## src/rtl/nu_sequencer_if.sv

```systemverilog
// nu_sequencer_if: host start/done, instruction fetch and datapath control bundle.
interface nu_sequencer_if #(
  parameter int PC_DEPTH  = 8,
  parameter int XY_DEPTH  = 5,
  parameter int W_DEPTH   = 5,
  parameter int INST_SIZE = 32,
  parameter int SEL_SIZE  = 2
);
  logic                 start;
  logic                 busy;
  logic                 done;
  logic                 err;
  logic                 inst_rd;
  logic [PC_DEPTH-1:0]  inst_addr;
  logic [INST_SIZE-1:0] inst_data;
  logic                 xy_rd;
  logic [XY_DEPTH-1:0]  xy_addr;
  logic                 w_rd;
  logic [W_DEPTH-1:0]   w_addr;
  logic                 nu_acc_en;
  logic                 nu_clear;
  logic                 act_en;
  logic [SEL_SIZE-1:0]  act_sel;
  logic                 xy_wr;
  logic [XY_DEPTH-1:0]  xy_wr_addr;
  modport master (
    input  start, inst_data,
    output busy, done, err, inst_rd, inst_addr, xy_rd, xy_addr, w_rd, w_addr,
           nu_acc_en, nu_clear, act_en, act_sel, xy_wr, xy_wr_addr
  );
  modport slave (
    output start, inst_data,
    input  busy, done, err, inst_rd, inst_addr, xy_rd, xy_addr, w_rd, w_addr,
           nu_acc_en, nu_clear, act_en, act_sel, xy_wr, xy_wr_addr
  );
endinterface

```

## src/rtl/nu_sequencer.sv

```systemverilog
// nu_sequencer: instruction-driven controller for NU MAC bursts, activation sweeps and base updates.
// Define NU_SEQ_LOOP_EN to enable the single-level LOOP opcode (6); otherwise opcode 6 is illegal.
module nu_sequencer #(
  parameter int NU_COUNT  = 4,
  parameter int XY_DEPTH  = 5,
  parameter int W_DEPTH   = 5,
  parameter int PC_DEPTH  = 8,
  parameter int INST_SIZE = 32,
  parameter int REP_SIZE  = 28,
  parameter int SEL_SIZE  = 2
) (
  input logic clk,
  input logic rst_n,
  nu_sequencer_if.master bus
);
  typedef enum logic [2:0] {IDLE, FETCH, DECODE, MAC, ACT, CLR, DONE} state_t;
  state_t state_q, state_d;
  logic [PC_DEPTH-1:0] pc_q, pc_d;
  logic [XY_DEPTH-1:0] xb_q, xb_d, ob_q, ob_d;
  logic [W_DEPTH-1:0] wb_q, wb_d;
  logic [REP_SIZE-1:0] cnt_q, cnt_d, n_q, n_d;
  logic err_q, err_d, acc_q, acc_d;
  logic [3:0] op;
  logic [REP_SIZE-1:0] arg;
  assign op  = bus.inst_data[INST_SIZE-1 -: 4];
  assign arg = bus.inst_data[REP_SIZE-1:0];
`ifdef NU_SEQ_LOOP_EN
  logic [REP_SIZE-9:0] lc_q, lc_d;
`endif
  always_comb begin
    state_d = state_q;
    pc_d = pc_q;
    xb_d = xb_q;
    wb_d = wb_q;
    ob_d = ob_q;
    cnt_d = cnt_q;
    n_d = n_q;
    err_d = err_q;
    acc_d = (state_q == MAC);
`ifdef NU_SEQ_LOOP_EN
    lc_d = lc_q;
`endif
    case (state_q)
      IDLE: if (bus.start) begin
        state_d = FETCH;
        pc_d = '0;
        err_d = 1'b0;
`ifdef NU_SEQ_LOOP_EN
        lc_d = '0;
`endif
      end
      FETCH: begin
        pc_d = pc_q + PC_DEPTH'(1);
        state_d = DECODE;
      end
      DECODE: begin
        state_d = FETCH;
        cnt_d = '0;
        n_d = arg;
        case (op)
          4'h0: ;
          4'h1: xb_d = arg[XY_DEPTH-1:0];
          4'h2: wb_d = arg[W_DEPTH-1:0];
          4'h3: ob_d = arg[XY_DEPTH-1:0];
          4'h4: state_d = (arg != '0) ? MAC : FETCH;
          4'h5: state_d = ACT;
          4'hF: state_d = DONE;
`ifdef NU_SEQ_LOOP_EN
          // lc == 0 marks the loop counter idle, so a fresh LOOP reloads it
          4'h6: if (lc_q == '0) begin
            lc_d = arg[REP_SIZE-1:8];
            pc_d = (arg[REP_SIZE-1:8] != '0) ? arg[PC_DEPTH-1:0] : pc_q;
          end else begin
            lc_d = lc_q - 1'b1;
            pc_d = (lc_d != '0) ? arg[PC_DEPTH-1:0] : pc_q;
          end
`endif
          default: err_d = 1'b1;
        endcase
      end
      MAC: begin
        cnt_d = cnt_q + REP_SIZE'(1);
        if (cnt_q == n_q - REP_SIZE'(1)) begin
          state_d = FETCH;
          wb_d = wb_q + n_q[W_DEPTH-1:0];
        end
      end
      ACT: begin
        cnt_d = cnt_q + REP_SIZE'(1);
        state_d = (cnt_q == REP_SIZE'(NU_COUNT - 1)) ? CLR : ACT;
      end
      CLR: begin
        ob_d = ob_q + XY_DEPTH'(NU_COUNT);
        state_d = FETCH;
      end
      DONE: state_d = IDLE;
      default: state_d = IDLE;
    endcase
  end
  always_ff @(posedge clk or negedge rst_n) begin
    if (!rst_n) begin
      state_q <= IDLE;
      pc_q <= '0;
      xb_q <= '0;
      wb_q <= '0;
      ob_q <= '0;
      cnt_q <= '0;
      n_q <= '0;
      err_q <= 1'b0;
      acc_q <= 1'b0;
`ifdef NU_SEQ_LOOP_EN
      lc_q <= '0;
`endif
    end else begin
      state_q <= state_d;
      pc_q <= pc_d;
      xb_q <= xb_d;
      wb_q <= wb_d;
      ob_q <= ob_d;
      cnt_q <= cnt_d;
      n_q <= n_d;
      err_q <= err_d;
      acc_q <= acc_d;
`ifdef NU_SEQ_LOOP_EN
      lc_q <= lc_d;
`endif
    end
  end
  assign bus.busy       = (state_q != IDLE);
  assign bus.done       = (state_q == DONE);
  assign bus.err        = err_q;
  assign bus.inst_rd    = (state_q == FETCH);
  assign bus.inst_addr  = pc_q;
  assign bus.xy_rd      = (state_q == MAC);
  assign bus.w_rd       = (state_q == MAC);
  assign bus.xy_addr    = xb_q + cnt_q[XY_DEPTH-1:0];
  assign bus.w_addr     = wb_q + cnt_q[W_DEPTH-1:0];
  assign bus.nu_acc_en  = acc_q;
  assign bus.nu_clear   = (state_q == CLR);
  assign bus.act_en     = (state_q == ACT);
  assign bus.act_sel    = cnt_q[SEL_SIZE-1:0];
  assign bus.xy_wr      = (state_q == ACT);
  assign bus.xy_wr_addr = ob_q + cnt_q[XY_DEPTH-1:0];
endmodule

```

## src/flat_wrapper.sv

```systemverilog
// flat-port wrapper written by rule: the top's interface ports become plain ports
module nu_sequencer_flat 
#(
  parameter int NU_COUNT  = 4,
  parameter int XY_DEPTH  = 5,
  parameter int W_DEPTH   = 5,
  parameter int PC_DEPTH  = 8,
  parameter int INST_SIZE = 32,
  parameter int REP_SIZE  = 28,
  parameter int SEL_SIZE  = 2
)
  (clk, rst_n, bus_start, bus_inst_data, bus_busy, bus_done, bus_err, bus_inst_rd, bus_inst_addr, bus_xy_rd, bus_xy_addr, bus_w_rd, bus_w_addr, bus_nu_acc_en, bus_nu_clear, bus_act_en, bus_act_sel, bus_xy_wr, bus_xy_wr_addr);
  nu_sequencer_if #(.PC_DEPTH(PC_DEPTH), .XY_DEPTH(XY_DEPTH), .W_DEPTH(W_DEPTH), .INST_SIZE(INST_SIZE), .SEL_SIZE(SEL_SIZE)) bus_i ();
  input logic clk;
  input logic rst_n;
  input wire logic [$bits(bus_i.start)-1:0] bus_start;
  input wire logic [$bits(bus_i.inst_data)-1:0] bus_inst_data;
  output wire logic [$bits(bus_i.busy)-1:0] bus_busy;
  output wire logic [$bits(bus_i.done)-1:0] bus_done;
  output wire logic [$bits(bus_i.err)-1:0] bus_err;
  output wire logic [$bits(bus_i.inst_rd)-1:0] bus_inst_rd;
  output wire logic [$bits(bus_i.inst_addr)-1:0] bus_inst_addr;
  output wire logic [$bits(bus_i.xy_rd)-1:0] bus_xy_rd;
  output wire logic [$bits(bus_i.xy_addr)-1:0] bus_xy_addr;
  output wire logic [$bits(bus_i.w_rd)-1:0] bus_w_rd;
  output wire logic [$bits(bus_i.w_addr)-1:0] bus_w_addr;
  output wire logic [$bits(bus_i.nu_acc_en)-1:0] bus_nu_acc_en;
  output wire logic [$bits(bus_i.nu_clear)-1:0] bus_nu_clear;
  output wire logic [$bits(bus_i.act_en)-1:0] bus_act_en;
  output wire logic [$bits(bus_i.act_sel)-1:0] bus_act_sel;
  output wire logic [$bits(bus_i.xy_wr)-1:0] bus_xy_wr;
  output wire logic [$bits(bus_i.xy_wr_addr)-1:0] bus_xy_wr_addr;
  assign bus_i.start = bus_start;
  assign bus_i.inst_data = bus_inst_data;
  assign bus_busy = bus_i.busy;
  assign bus_done = bus_i.done;
  assign bus_err = bus_i.err;
  assign bus_inst_rd = bus_i.inst_rd;
  assign bus_inst_addr = bus_i.inst_addr;
  assign bus_xy_rd = bus_i.xy_rd;
  assign bus_xy_addr = bus_i.xy_addr;
  assign bus_w_rd = bus_i.w_rd;
  assign bus_w_addr = bus_i.w_addr;
  assign bus_nu_acc_en = bus_i.nu_acc_en;
  assign bus_nu_clear = bus_i.nu_clear;
  assign bus_act_en = bus_i.act_en;
  assign bus_act_sel = bus_i.act_sel;
  assign bus_xy_wr = bus_i.xy_wr;
  assign bus_xy_wr_addr = bus_i.xy_wr_addr;
  nu_sequencer #(.NU_COUNT(NU_COUNT), .XY_DEPTH(XY_DEPTH), .W_DEPTH(W_DEPTH), .PC_DEPTH(PC_DEPTH), .INST_SIZE(INST_SIZE), .REP_SIZE(REP_SIZE), .SEL_SIZE(SEL_SIZE)) u_core (.clk(clk), .rst_n(rst_n), .bus(bus_i));
endmodule
```

## config.mk

```make
export PLATFORM = asap7
export DESIGN_NAME = nu_sequencer_flat
export DESIGN_NICKNAME = d
export VERILOG_FILES = /design/src/rtl/nu_sequencer_if.sv /design/src/rtl/nu_sequencer.sv /design/src/flat_wrapper.sv
export SDC_FILE = /design/constraint.sdc
export NUM_CORES = 1
export LEC_CHECK = 0
export ABC_AREA = 1
export BUFFER_PORTS_ARGS = -buffer_cell BUFx2_ASAP7_75t_R
export CORE_ASPECT_RATIO = 2
export CORE_MARGIN = 0.75
export CORE_UTILIZATION = 43
export CORNER = WC
export CTS_BUF_LIST = BUFx16f_ASAP7_75t_R
export DETAILED_ROUTE_END_ITERATION = 10
export PLACE_DENSITY = 0.65
export SYNTH_ARGS = -nofsm -noshare
export SYNTH_HDL_FRONTEND = slang
export SYNTH_SLANG_ARGS = --single-unit
```

## constraint.sdc

```tcl
# times in ps, capacitances in fF
create_clock -name clk -period 570 [get_ports clk]
set_input_delay 57 -clock clk [delete_from_list [all_inputs] [get_ports clk]]
set_output_delay 57 -clock clk [all_outputs]
set_load 10 [all_outputs]
```

[Word level (Yosys, flattened, before mapping)]
Index checks and enable logic that the tools add are counted.
Cells by class
  add/sub/neg operators: 8
  multipliers: 0
  divide/modulo/power cells: 0
  order comparisons: 0
  equal/unequal tests: 19
  shifts and indexed selects: 0
  muxes and demuxes: 17
  bitwise operators: 0
  reduce and logical (&&, ||, !) cells: 17
Operator list (number)
  $pmux W28 S2: 1
  $add A28 B1 Y28 const B: 1
  $eq A28 B2 Y1 const B: 1
  $eq A28 B28 Y1: 1
  $reduce_bool A28 Y1: 1
  $sub A28 B1 Y28 const B: 1
  $add A5 B5 Y5: 4
  $pmux W5 S2: 2
  $pmux W3 S6: 1
  $pmux W8 S2: 1
  $mux W5: 3
  $reduce_bool A2 Y1: 5
  $eq A3 B3 Y1 const B: 3
  $pmux W3 S3: 1
  $add A8 B1 Y8 const B: 1
  $eq A4 B2 Y1 const B: 2
  $eq A4 B3 Y1 const B: 2
  $mux W8: 1
  $reduce_and A2 Y1: 4
  $reduce_or A7 Y1: 1
  $eq A3 B2 Y1 const B: 2
  $mux W3: 2
  $ne A2 B2 Y1 const B: 3
  $reduce_and A3 Y1: 2
  other kinds (12): 15
Word-level totals
  register bits after elaboration: 84
  bits in latches: 0
  bits in writable memories: 0
  ROM bits: 0
  memories: 0

[Depth between registers and ports, before layout]
Gate-level depths: netlist of the first run.
  depth after elaboration: 4
  mapped depth: 15
  mapped depth without buffers: 14

[Least setup slack after synthesis of the first run]
No wires, ideal clock.
  kind: reg2out
  start point: reg u_core.cnt_q[1]
  end point: out bus_w_addr[3]
  arrival time: 640.2 ps
  required time: 513.0 ps
  slack: -127.2 ps
  stages on the path, launching flop included: 6
  buffers on the path: 0
  cells stage by stage: DFFASRHQNx1 INVx1 FAx1 INVx1 FAx1 FAx1
Between the ends
  word-level cells in the longest chain between the ends: 1
Ends and longest elaborated chain
  from (decl): line nu_sequencer.sv:21  | logic [REP_SIZE-1:0] cnt_q, cnt_d, n_q, n_d;
  from (signal assigned): line nu_sequencer.sv:120  | cnt_q <= cnt_d;
  $add A5 B5 Y5: line nu_sequencer.sv:137  | assign bus.w_addr = wb_q + cnt_q[W_DEPTH-1:0];
  to (decl): line flat_wrapper.sv:26  | output wire logic [$bits(bus_i.w_addr)-1:0] bus_w_addr;
No other way between the ends.

[Worst setup path after layout of the first run]
  start point: reg u_core.n_q[0]
  end point: reg u_core.wb_q[2]
Between the ends
  word-level cells in the longest chain between the ends: 4
  elaborated cells on any way between the ends: 7
  classes of those cells: add/sub: 2; eq/ne: 2; mux: 2; reduce/logical: 1
Ends and longest elaborated chain
  from (decl): line nu_sequencer.sv:21
  from (signal assigned): line nu_sequencer.sv:121  | n_q <= n_d;
  $sub A28 B1 Y28: line nu_sequencer.sv:83  | if (cnt_q == n_q - REP_SIZE'(1)) begin
  $eq A28 B28 Y1: line nu_sequencer.sv:83
  $ne A2 B2 Y1 (no line)
  $reduce_and A3 Y1 (no line)
  to (signal assigned): line nu_sequencer.sv:118  | wb_q <= wb_d;
  to (decl): line nu_sequencer.sv:20  | logic [W_DEPTH-1:0] wb_q, wb_d;
Several ways; a longest one is shown, not always the timed one. The select of a mux whose other input is x is not followed.
A chain may end at the register's enable or synchronous reset.

==> results of run 1 <==
flip-flops by register name (all words and copies together) (netlist names):
| signal | cells |
|---|---|
| u_core.bus.err | 1 |
| u_core.bus.inst_addr | 8 |
| u_core.bus.nu_acc_en | 1 |
| u_core.cnt_q | 28 |
| u_core.n_q | 28 |
| u_core.ob_q | 5 |
| u_core.state_q | 3 |
| u_core.wb_q | 5 |
| u_core.xb_q | 5 |
cell usage in the layout (no fill, tap or decap), drive strengths merged, types with 2 or more instances in the layout:
cell and instances:
NOR3 11, OAI21 34, AND2 18, NAND2 107, AO21 54, NAND3 20
INV 136, NOR2 105, OR3 15, FA 12, AO32 2, OR4 7
OR5 6, OA211 5, XOR2 30, TIEHI 84, XNOR2 14, AND4 7
AOI22 4, OAI22 3, AND5 5, DFFASRHQN 84, OA21 14, AOI21 18
BUF 174, AND3 40
worst paths after layout:
kind | start | cells after the start | slack [ps] | endpoint
min | bus_inst_data[18] | 2 | 23 | u_core.n_q[18]
max | u_core.n_q[0] | 15 | -22 | u_core.wb_q[2]
min in group asynchronous | rst_n | 1 | 26 | u_core.ob_q[0]
max reg2reg | u_core.n_q[0] | 15 | -22 | u_core.wb_q[2]
max in group asynchronous | rst_n | 2 | 391 | u_core.n_q[23]
min reg2reg | u_core.bus.err | 2 | 104 | u_core.bus.err
cell type report:
class                      instances  area [sq um]  share of cell area [%]
clock buffer                       9          2.89                    2.39
inverter                         129          5.72                    4.74
tie                               84          3.67                    3.05
multi-input combinational        535          58.6                    48.6
clock inverter                     7         0.452                   0.375
tap                              156          4.55                    3.77
sequential                        84          31.8                    26.4
timing repair buffer             165          12.8                    10.6
routing by layer:
metal  part of all wire [%]  routed length, um  vias up
M5                      2.2                 52        0
M2                       30                686     4139
M7                        0                  0        -
M3                       64               1480      254
M1                        -                  -     2826
M4                      4.5                105       46
M6                        0                  0        0
what timing repair did:
| item | in CTS | in global routing |
|---|---|---|
| pin swaps | 30 | 21 |
| setup endpoints to repair | 11 | 12 |
| cloned | 0 | 0 |
| setup buffers | 10 | 4 |
| resized for setup | 23 | 6 |
through the flow:
step	cells	worst slack [ps]	setup TNS (ps)
floorplan	868	-117	-428
global placement	1139	-7.01	-18.6
detailed placement	1139	-12.3	-46.3
CTS	1165	-20.2	-76.6
global route	1169	-37.9	-287
finish	1169	-21.8	-119
critical path, stage by stage, from the launching register on:
cell and delay (ps):
DFFASRHQNx1 110, NAND2x2 39, NOR2x2 33, BUFx2 38
NAND2x1 32, NOR2x1 31, XNOR2x2 52, NOR2x1 19
NAND2x1 21, NOR2x1 21, NAND2x1 21, NOR3x1 26
AOI21x1 27, BUFx6f 41, OAI21x1 19, NAND2x1 26
synthesized netlist by cell type (5+ instances only):
cell type	n
XOR2x2	29
BUFx2	32
DFFASRHQNx1	84
NOR3x1	11
OA211x2	5
AND4x1	7
NAND3x1	19
OR5x1	6
OA21x2	14
OR3x1	15
AND5x1	5
AND2x2	18
NAND2x2	7
XNOR2x2	14
INVx1	125
NAND2x1	100
NOR2x1	102
AOI21x1	18
OR4x1	7
AO21x1	54
OAI21x1	34
FAx1	12
AND3x1	39
cell families after synthesis:
family	Yosys count	synth area share, %
AND/OR/NAND/NOR	342	34.1
AO/OA/AOI/OAI	137	14.8
XOR/XNOR	44	7.22
adder cells (fa/ha/maj)	12	2.50
buffers and inverters	165	8.80
other	1	0.0447
flip-flops	84	32.5
power groups by stage:
stage	logic (mW)	clock network (mW)	registers, mW
2_1_floorplan	0.632	0	0.229
6_report	0.827	0.146	0.220
4_1_cts	0.819	0.147	0.220
3_3_place_gp	0.787	0	0.222
5_1_grt	0.860	0.152	0.223
3_5_place_dp	0.790	0	0.222
==> flow_metrics.env, run 1 <==
export IMPL_synthArstFlopShare_pct=100
export IMPL_htreeDepth=3
export IMPL_hold_violations=0
export IMPL_m3_usage_pct=27.5
export IMPL_netlist_top_cells_area="DFFASRHQNx1, NOR2x1, NAND2x1"
export IMPL_layout_drive_gt1_share_pct=28.8
export IMPL_design_die_area_sq_um=278
export IMPL_violations="setup timing"
export IMPL_max_freq_ghz=1.69
export IMPL_fillers=1266
export IMPL_vias=7265
export IMPL_min_period_over_period_pct=104
export IMPL_fp_dieW_um=12.2
export IMPL_cts_buffer_depth=2
export IMPL_cts_reportedPaths_clkPinSlew_ps=16
export IMPL_wl_per_cell_um=1.99
export IMPL_timing_slew_headroom_pct=18.9
export IMPL_hold_buffers=0
export IMPL_crit_arrival_ps=624
export IMPL_yosysUniqueCellTypes=37
export IMPL_leakage_nw=1180
export IMPL_place_area_sq_um=115
export IMPL_finish_net_count=1055
export IMPL_cts_sinks=84
export IMPL_dpl_hpwl_um=1900
export IMPL_drtIter0Drc=143
export IMPL_core_area_sq_um=224
export IMPL_tritoncts="done"
export IMPL_end_kind="flip-flop"
export IMPL_max_cap_viol_count=0
export IMPL_via_per_inst=6.21
export IMPL_startpoint_type="flip-flop"
export IMPL_seqPwrFrac_pct=18.4
export IMPL_routed_wl_um=2320
export IMPL_pwr_share_clk_pct=12.2
export IMPL_hold_ws_ps=23.3
export IMPL_drt_first_pass_iters=4
export IMPL_port_buffers=69
export IMPL_ys_flop_type="DFFASRHQNx1"
export IMPL_p_total_mw=1.19
export IMPL_intPower_mw=0.583
export IMPL_ys_seq_area_share_pct=32.5
export IMPL_syn_mean_instance_area_sq_um=0.125
export IMPL_final_area_sq_um=121
export IMPL_hold_path_class="input pin to flip-flop"
export IMPL_ant_nets=0
export IMPL_skew_ps=6.10
export IMPL_use_m2_pct=17.5
export IMPL_ios=70
export IMPL_cts_root_buf="BUFx16f"
export IMPL_worst_slew_pin_slew_ps=259
export IMPL_cp_max_fo=6
export IMPL_insertion_delay_ps=69
export IMPL_post_route_util_pct=53.8
export IMPL_grt_pass1_wl_um=3590
export IMPL_drcViolationCount=0
export IMPL_yosys_area_top_type_share_pct=32.5
export IMPL_start_util_pct=43.7
export IMPL_grt_pass1_vias=7056
export IMPL_synth_top_cell_by_area="DFFASRHQNx1"
export IMPL_overflow=0
export IMPL_finalSetupViolations=9
export IMPL_p_sw_mw=0.609
export IMPL_gp_congestion=0.610
export IMPL_status="complete, but fails checks"
export IMPL_yosys_warnings=1
export IMPL_fin_crit_ps=592
export IMPL_grt_util_m4_pct=1.78
export IMPL_num_antenna_cells=0
export IMPL_syn_inst=785
export IMPL_cp_required_ps=603
export IMPL_cts_buffers=9
export IMPL_fp_dieH_um=22.8
export IMPL_ir_drop_uv=3780
export IMPL_p_per_area_nw_per_um2=9890
export IMPL_grt_max_degree=64
export IMPL_criticalPathCategory="flip-flop to flip-flop"
export IMPL_maxSlewViolCount=0
export IMPL_grt_usage_pct=10.4
export IMPL_timing_final_ws_setup_ps=-21.8
export IMPL_rsz0062_at_grt="yes"
export IMPL_ys_ff_latch=84
export IMPL_core_rowCount=78
export IMPL_p_sw_share_pct=51.0
export IMPL_grt_busiest_layer="M3"
export IMPL_p_comb_share_pct=69.3
export IMPL_area_delta_synth_final_pct=23.1
export IMPL_syn_area_sq_um=97.9
No activity file was read; power rests on OpenSTA's default activity.
==> run 2, diff against run 1 <==
--- a/config.mk
+++ b/config.mk
@@ -12,8 +12,10 @@
 export CORE_UTILIZATION = 43
 export CORNER = WC
 export CTS_BUF_LIST = BUFx16f_ASAP7_75t_R
+export CTS_CLUSTER_DIAMETER = 8
 export DETAILED_ROUTE_END_ITERATION = 10
 export PLACE_DENSITY = 0.65
+export SETUP_SLACK_MARGIN = 15.0
 export SYNTH_ARGS = -nofsm -noshare
 export SYNTH_HDL_FRONTEND = slang
 export SYNTH_SLANG_ARGS = --single-unit
==> constraint.sdc (replaced) <==
# times in ps, capacitances in fF
create_clock -name clk -period 570 [get_ports clk]
set_input_delay 85.5 -clock clk [delete_from_list [all_inputs] [get_ports clk]]
set_output_delay 85.5 -clock clk [all_outputs]
set_load 10 [all_outputs]
==> run 2 against run 1 <==
Against the previous run: the flow still finishes with violations (setup timing); count of clock-buffer cells in the layout unchanged; routed wire length decreased by 1.0%; die area stayed put; critical path type is now flip-flop to output port; critical endpoint is now bus_xy_wr_addr[4]; largest power group unchanged; highest routed layer unchanged.
==> flow_metrics.env, run 2 (synthesized netlist as in run 1, its figures left out) <==
export IMPL_status="complete, but fails checks"
export IMPL_violations="setup timing"
export IMPL_startpoint="u_core.cnt_q[0]"
export IMPL_via_per_inst=6.11
export IMPL_wl_per_cell_um=1.98
export IMPL_timing_slew_headroom_pct=22.9
export IMPL_final_cell_mix="BUFx2, INVx1, NOR2x1, NAND2x1"
export IMPL_fin_crit_ps=609
export IMPL_p_sw_share_pct=50.7
export IMPL_hold_violations=0
export IMPL_maxSlewViolCount=0
export IMPL_overflow=0
export IMPL_final_common_cell="BUFx2"
export IMPL_post_place_ws_ps=-12.6
export IMPL_setup_tns_final_ps=-117
export IMPL_p_sw_mw=0.605
export IMPL_area_delta_synth_final_pct=22.4
export IMPL_finalSetupViolations=6
export IMPL_routed_wl_um=2300
export IMPL_htreeDepth=3
export IMPL_cts_buffers=9
export IMPL_ios=70
export IMPL_gp_congestion=0.626
export IMPL_insertion_delay_ps=68
export IMPL_r2r_start="u_core.n_q[10]"
export IMPL_fp_dieW_um=12.2
export IMPL_timing_final_ws_setup_ps=-39.3
export IMPL_tritoncts="done"
export IMPL_crit_top_cell="FAx1"
export IMPL_critPathMaxStageDelay_ps=92
export IMPL_cp_max_fo=3
export IMPL_layout_drive_gt1_share_pct=27.9
export IMPL_max_cap_viol_count=0
export IMPL_startpoint_type="flip-flop"
export IMPL_finish_net_count=1049
export IMPL_hold_path_class="input pin to flip-flop"
export IMPL_worst_slew_pin_slew_ps=247
export IMPL_num_antenna_cells=0
export IMPL_end_kind="output port"
export IMPL_cts_root_buf="BUFx16f"
export IMPL_p_comb_share_pct=69.1
export IMPL_cts_reportedPaths_clkPinSlew_ps=17
export IMPL_grt_max_degree=64
export IMPL_cts_sinks=84
export IMPL_dpl_hpwl_um=1900
export IMPL_start_util_pct=43.7
export IMPL_crit_family="adder cells"
export IMPL_drtIter0Drc=125
export IMPL_drcViolationCount=0
export IMPL_design_die_area_sq_um=278
export IMPL_grt_usage_pct=10.3
export IMPL_crit_chain="BUFx3 > NOR2x1 > FAx1 > INVx1 > FAx1 > FAx1 > XOR2x2 > XOR2x2 > BUFx6f"
export IMPL_cts_buffer_depth=2
export IMPL_intPower_mw=0.586
export IMPL_cp_required_ps=485
export IMPL_ant_nets=0
export IMPL_rsz0062_at_grt="yes"
export IMPL_vias=7110
export IMPL_pwr_share_clk_pct=12.5
export IMPL_crit_arrival_ps=524
export IMPL_seqPwrFrac_pct=18.4
export IMPL_drt_first_pass_iters=4
export IMPL_fp_dieH_um=22.8
export IMPL_ir_drop_uv=3270
export IMPL_min_period_over_period_pct=107
export IMPL_max_freq_ghz=1.64
export IMPL_worstHoldStart="bus_inst_data[14]"
export IMPL_worst_path_buf_inv=3
export IMPL_p_per_area_nw_per_um2=9940
export IMPL_criticalPathCategory="flip-flop to output port"
export IMPL_core_rowCount=78
export IMPL_skew_ps=5.09
export IMPL_core_area_sq_um=224
export IMPL_port_buffers=69
export IMPL_crit_path_top_delay_cell="DFFASRHQNx1"
export IMPL_leakage_nw=1180
export IMPL_grt_pass1_vias=7085
export IMPL_grt_pass1_wl_um=3560
-- run 2: repair_timing --
action | 4_1_cts | 5_1_grt
endpoints found under the setup margin | 13 | 14
pin swaps | 30 | 14
gates resized for setup | 21 | 7
endpoints found under the hold margin | 0 | 0
setup buffers | 10 | 4
hold buffers | 0 | 0
-- run 2: per-stage QoR --
step | instance area (sq um) | hold slack, ps | power, mW | util (%) | instances
after floorplan | 102 | 57.3 | 0.861 | - | 868
after global placement | 114 | 103 | 1.00 | 51.0 | 1133
after detailed placement | 114 | 103 | 1.01 | 51.0 | 1133
after CTS | 119 | 48.5 | 1.19 | 53.2 | 1159
after global routing | 120 | 47.6 | 1.23 | 53.5 | 1163
final | 120 | 51.6 | 1.19 | 53.5 | 1163
-- run 2: cell type report --
cell class	instances	area [sq um]
multi-input combinational	535	58.1
tie	84	3.67
clock inverter	7	0.525
tap	156	4.55
timing repair buffer	159	12.6
fill	1331	104
sequential	84	31.8
inverter	129	5.73
clock buffer	9	2.89
-- run 2: path summary, 6_finish.rpt --
path                                      to  slack (ps)  cells past startpoint
setup / recovery           bus_xy_wr_addr[4]         -39                      9
hold / removal                u_core.n_q[14]          52                      2
setup reg to reg              u_core.wb_q[0]          -3                     14
hold reg to reg               u_core.bus.err         106                      2
max in group asynchronous     u_core.n_q[14]         370                      2
min in group asynchronous     u_core.ob_q[0]          54                      1
-- run 2: routing by layer --
metal | wire [um] | part of all wire, % | vias to the layer above | global-route usage, %
M1 | - | - | 2816 | -
M5 | 50 | 2.2 | 0 | 2.37
M3 | 1470 | 64 | 263 | 27.0
M2 | 660 | 29 | 3982 | 17.3
M6 | 0 | 0 | 0 | 0
M4 | 121 | 5.3 | 49 | 2.35
M7 | 0 | 0 | - | 0
-- run 2: power by group through the flow --
| stage | Combinational [mW] | Sequential (mW) | Clock (mW) |
|---|---|---|---|
| after floorplan | 0.632 | 0.229 | 0 |
| after global placement | 0.781 | 0.223 | 0 |
| after detailed placement | 0.782 | 0.223 | 0 |
| after CTS | 0.816 | 0.220 | 0.150 |
| after global routing | 0.854 | 0.222 | 0.155 |
| final | 0.824 | 0.219 | 0.149 |
-- run 2: worst register-to-register path, stage delays in order (launching register included) --
cell and delay (ps):
DFFASRHQNx1 110, NAND2x1 37, NOR2x1 27, NAND2x1 28, NOR2x1 28, NAND2x1 31, NOR2x1 37, XOR2x2 61
NOR2x1 20, OAI21x1 28, NOR2x1 26, AOI21x1 25, BUFx6f 40, OAI21x1 22, NAND2x2 19
==> run 3, diff against run 2 <==
--- a/config.mk
+++ b/config.mk
@@ -5,16 +5,15 @@
 export SDC_FILE = /design/constraint.sdc
 export NUM_CORES = 1
 export LEC_CHECK = 0
-export ABC_AREA = 1
 export BUFFER_PORTS_ARGS = -buffer_cell BUFx2_ASAP7_75t_R
 export CORE_ASPECT_RATIO = 2
 export CORE_MARGIN = 0.75
 export CORE_UTILIZATION = 43
 export CORNER = WC
 export CTS_BUF_LIST = BUFx16f_ASAP7_75t_R
-export CTS_CLUSTER_DIAMETER = 8
+export CTS_CLUSTER_DIAMETER = 25
 export DETAILED_ROUTE_END_ITERATION = 10
-export PLACE_DENSITY = 0.65
+export PLACE_DENSITY = 0.66
 export SETUP_SLACK_MARGIN = 15.0
 export SYNTH_ARGS = -nofsm -noshare
 export SYNTH_HDL_FRONTEND = slang
==> run 3 against run 2 <==
Against the previous run: die area decreased by 13%; synthesized cell count fell by 23%; global-route usage increased by 0.51 points; sequential power grew 3%; largest power group unchanged; clock skew down 0.20 ps; the flow still finishes with violations (setup timing); fmax down 1.4%; critical path depth grew 1; critical path type is now flip-flop to flip-flop; routed wire length down 5.9%; clock power about the same; hold slack got worse by 0.19 ps; via count fell by 5.8%.
==> flow_metrics.env, run 3 <==
export IMPL_status="complete, but fails checks"
export IMPL_violations="setup timing"
export IMPL_yosysUniqueCellTypes=37
export IMPL_max_cap_viol_count=0
export IMPL_maxSlewViolCount=0
export IMPL_dpl_hpwl_um=1720
export IMPL_p_comb_share_pct=67.4
export IMPL_netlist_top_cells_area="DFFASRHQNx1, XOR2x2, XNOR2x2"
export IMPL_end_kind="flip-flop"
export IMPL_p_total_mw=1.14
export IMPL_synth_commonest_cells="DFFASRHQNx1, INVx1, AO21x1"
export IMPL_ys_ff_latch=84
export IMPL_ys_seq_area_share_pct=37.7
export IMPL_finish_net_count=908
export IMPL_rsz0062_at_grt="yes"
export IMPL_max_freq_ghz=1.62
export IMPL_grt_usage_pct=10.9
export IMPL_startpoint_type="flip-flop"
export IMPL_ios=70
export IMPL_drcViolationCount=0
export IMPL_cts_buffers=9
export IMPL_hold_violations=0
export IMPL_r2r_start="u_core.n_q[5]"
export IMPL_fp_dieH_um=21.3
export IMPL_gp_congestion=0.585
export IMPL_worstHoldStart="bus_inst_data[16]"
export IMPL_grt_pass1_wl_um=3280
export IMPL_timing_slew_headroom_pct=12.0
export IMPL_grt_max_degree=67
export IMPL_syn_area_sq_um=84.4
export IMPL_via_per_inst=6.62
export IMPL_cts_reportedPaths_clkPinSlew_ps=17
export IMPL_cts_sinks=84
export IMPL_overflow=0
export IMPL_design_die_area_sq_um=243
export IMPL_start_util_pct=43.3
export IMPL_synth_xor_area_share_pct=11.4
export IMPL_skew_ps=4.88
export IMPL_fin_crit_ps=618
export IMPL_core_area_sq_um=195
export IMPL_drt_first_pass_iters=4
export IMPL_synthArstFlopShare_pct=100
export IMPL_min_period_over_period_pct=108
export IMPL_area_delta_synth_final_pct=30.3
export IMPL_crit_top_cell="OA211x2"
export IMPL_finalSetupViolations=11
export IMPL_insertion_delay_ps=68
export IMPL_timing_final_ws_setup_ps=-47.8
export IMPL_seqPwrFrac_pct=19.8
export IMPL_htreeDepth=3
export IMPL_grt_pass1_vias=6358
export IMPL_final_cell_mix="BUFx2, DFFASRHQNx1, TIEHIx1, INVx1, AO21x1"
export IMPL_core_rowCount=73
export IMPL_post_place_ws_ps=-81.2
export IMPL_crit_arrival_ps=649
export IMPL_num_antenna_cells=0
export IMPL_pwr_share_clk_pct=12.8
export IMPL_worst_slew_pin_slew_ps=281
export IMPL_p_sw_mw=0.536
export IMPL_vias=6697
export IMPL_p_sw_share_pct=47.2
export IMPL_synth_comb_area_leader="simple AND/OR/NAND/NOR gates"
export IMPL_hold_buffers=0
export IMPL_synthSimpleGateAreaFrac_pct=28.4
export IMPL_layout_drive_gt1_share_pct=41.8
export IMPL_synth_top_cell_by_area="DFFASRHQNx1"
export IMPL_synthAdderAreaFrac_pct=2.90
export IMPL_p_per_area_nw_per_um2=10300
export IMPL_crit_path_top_delay_cell="OR5x2"
export IMPL_syn_inst=601
export IMPL_wl_per_cell_um=2.14
export IMPL_routed_wl_um=2160
export IMPL_ys_flop_type="DFFASRHQNx1"
export IMPL_tritoncts="done"
export IMPL_crit_chain="BUFx3 > AND2x2 > AND4x2 > BUFx2 > OA211x2 > OR2x2 > OAI21x1 > OR5x2 > OA211x2 > AOI211x1"
export IMPL_port_buffers=69
export IMPL_startpoint="u_core.n_q[5]"
export IMPL_critPathMaxStageDelay_ps=111
export IMPL_criticalPathCategory="flip-flop to flip-flop"
export IMPL_ant_nets=0
export IMPL_fillers=1039
export IMPL_yosys_area_top_type_share_pct=37.7
export IMPL_yosys_warnings=1
export IMPL_hold_path_class="input pin to flip-flop"
export IMPL_fp_dieW_um=11.4
export IMPL_post_route_util_pct=56.5
export IMPL_cp_max_fo=8
export IMPL_synth_most_common_cell="DFFASRHQNx1"
export IMPL_cp_required_ps=601
export IMPL_final_common_cell="BUFx2"
export IMPL_leakage_nw=1190
export IMPL_drtIter0Drc=142
export IMPL_cts_root_buf="BUFx16f"
export IMPL_intPower_mw=0.599
export IMPL_synth_compound_gate_area_share_pct=13.0
export IMPL_ir_drop_uv=5230
export IMPL_cts_buffer_depth=2
export IMPL_syn_mean_instance_area_sq_um=0.140
[run 3: cell types whose count changed in the layout (fill, tap and decap cells not counted), moves of 16 or more]
cell and delta:
NAND2x1 -77, INVx1 -69, NOR2x1 -63, BUFx2 +31
OAI21x1 -21, OR3x1 +17, AND4x1 +16
[run 3: repair_timing]
action / CTS / global route
setup buffers: 17 / 5
pin swaps: 38 / 15
resized for setup: 43 / 10
setup endpoints to repair: 17 / 23
gates cloned: 0 / 0
[run 3: worst paths after layout]
check	depth (start not counted)	slack, ps	to
max	10	-48	u_core.wb_q[0]
min	2	51	u_core.n_q[16]
max reg2reg	10	-48	u_core.wb_q[0]
min reg2reg	1	101	u_core.bus.inst_addr[1]
max in group asynchronous	2	319	u_core.cnt_q[14]
min in group asynchronous	1	65	u_core.cnt_q[16]
[run 3: final cells by class]
type | count | area [sq um] | area share [%]
well taps | 146 | 4.26 | 3.87
clock buffers | 9 | 2.89 | 2.62
tie cells | 84 | 3.67 | 3.34
flip-flops and latches | 84 | 31.8 | 28.9
inverters | 56 | 2.51 | 2.28
multi-input cells | 422 | 48.0 | 43.6
repair buffers | 204 | 16.4 | 14.9
clock inverters | 7 | 0.452 | 0.411
[run 3: per-layer routing]
metal / global-route usage (%) / routed length (um)
M7: 0 / 0
M6: 0 / 0
M5: 3.95 / 91
M4: 2.36 / 130
M3: 27.7 / 1340
M2: 17.7 / 604
[run 3: cells by family after synthesis]
| group | count (synthesis) |
|---|---|
| AND/OR/NAND/NOR | 247 |
| AO/OA/AOI/OAI | 103 |
| buffers and inverters | 94 |
| flip-flops | 84 |
| XOR/XNOR | 60 |
| adder cells (fa/ha/maj) | 12 |
| other | 1 |
[run 3: metrics by stage]
| stage | hold WS (ps) | instance area, sq um | cells | setup TNS (ps) |
|---|---|---|---|---|
| final | 51.4 | 110 | 1012 | -303 |
| after floorplan | 57.3 | 88.3 | 684 | -718 |
| after detailed placement | 99.1 | 103 | 975 | -348 |
| after global placement | 92.5 | 103 | 975 | -285 |
| after global routing | 48.9 | 110 | 1012 | -442 |
| after CTS | 49.0 | 109 | 1008 | -291 |
[run 3: power by group through the flow]
stage | Sequential (mW) | Clock (mW) | Combinational (mW)
2_1_floorplan | 0.231 | 0 | 0.556
3_3_place_gp | 0.226 | 0 | 0.708
6_report | 0.225 | 0.146 | 0.765
5_1_grt | 0.228 | 0.151 | 0.789
3_5_place_dp | 0.227 | 0 | 0.714
4_1_cts | 0.226 | 0.146 | 0.758
[run 3: worst max-delay path, delay by kind of cell, from the launching register on]
kind | cells | cell delay [ps]
flip-flops | 1 | 95
AND/OR/NAND/NOR | 4 | 258
AO/OA/AOI/OAI | 4 | 139
buffers and inverters | 2 | 84
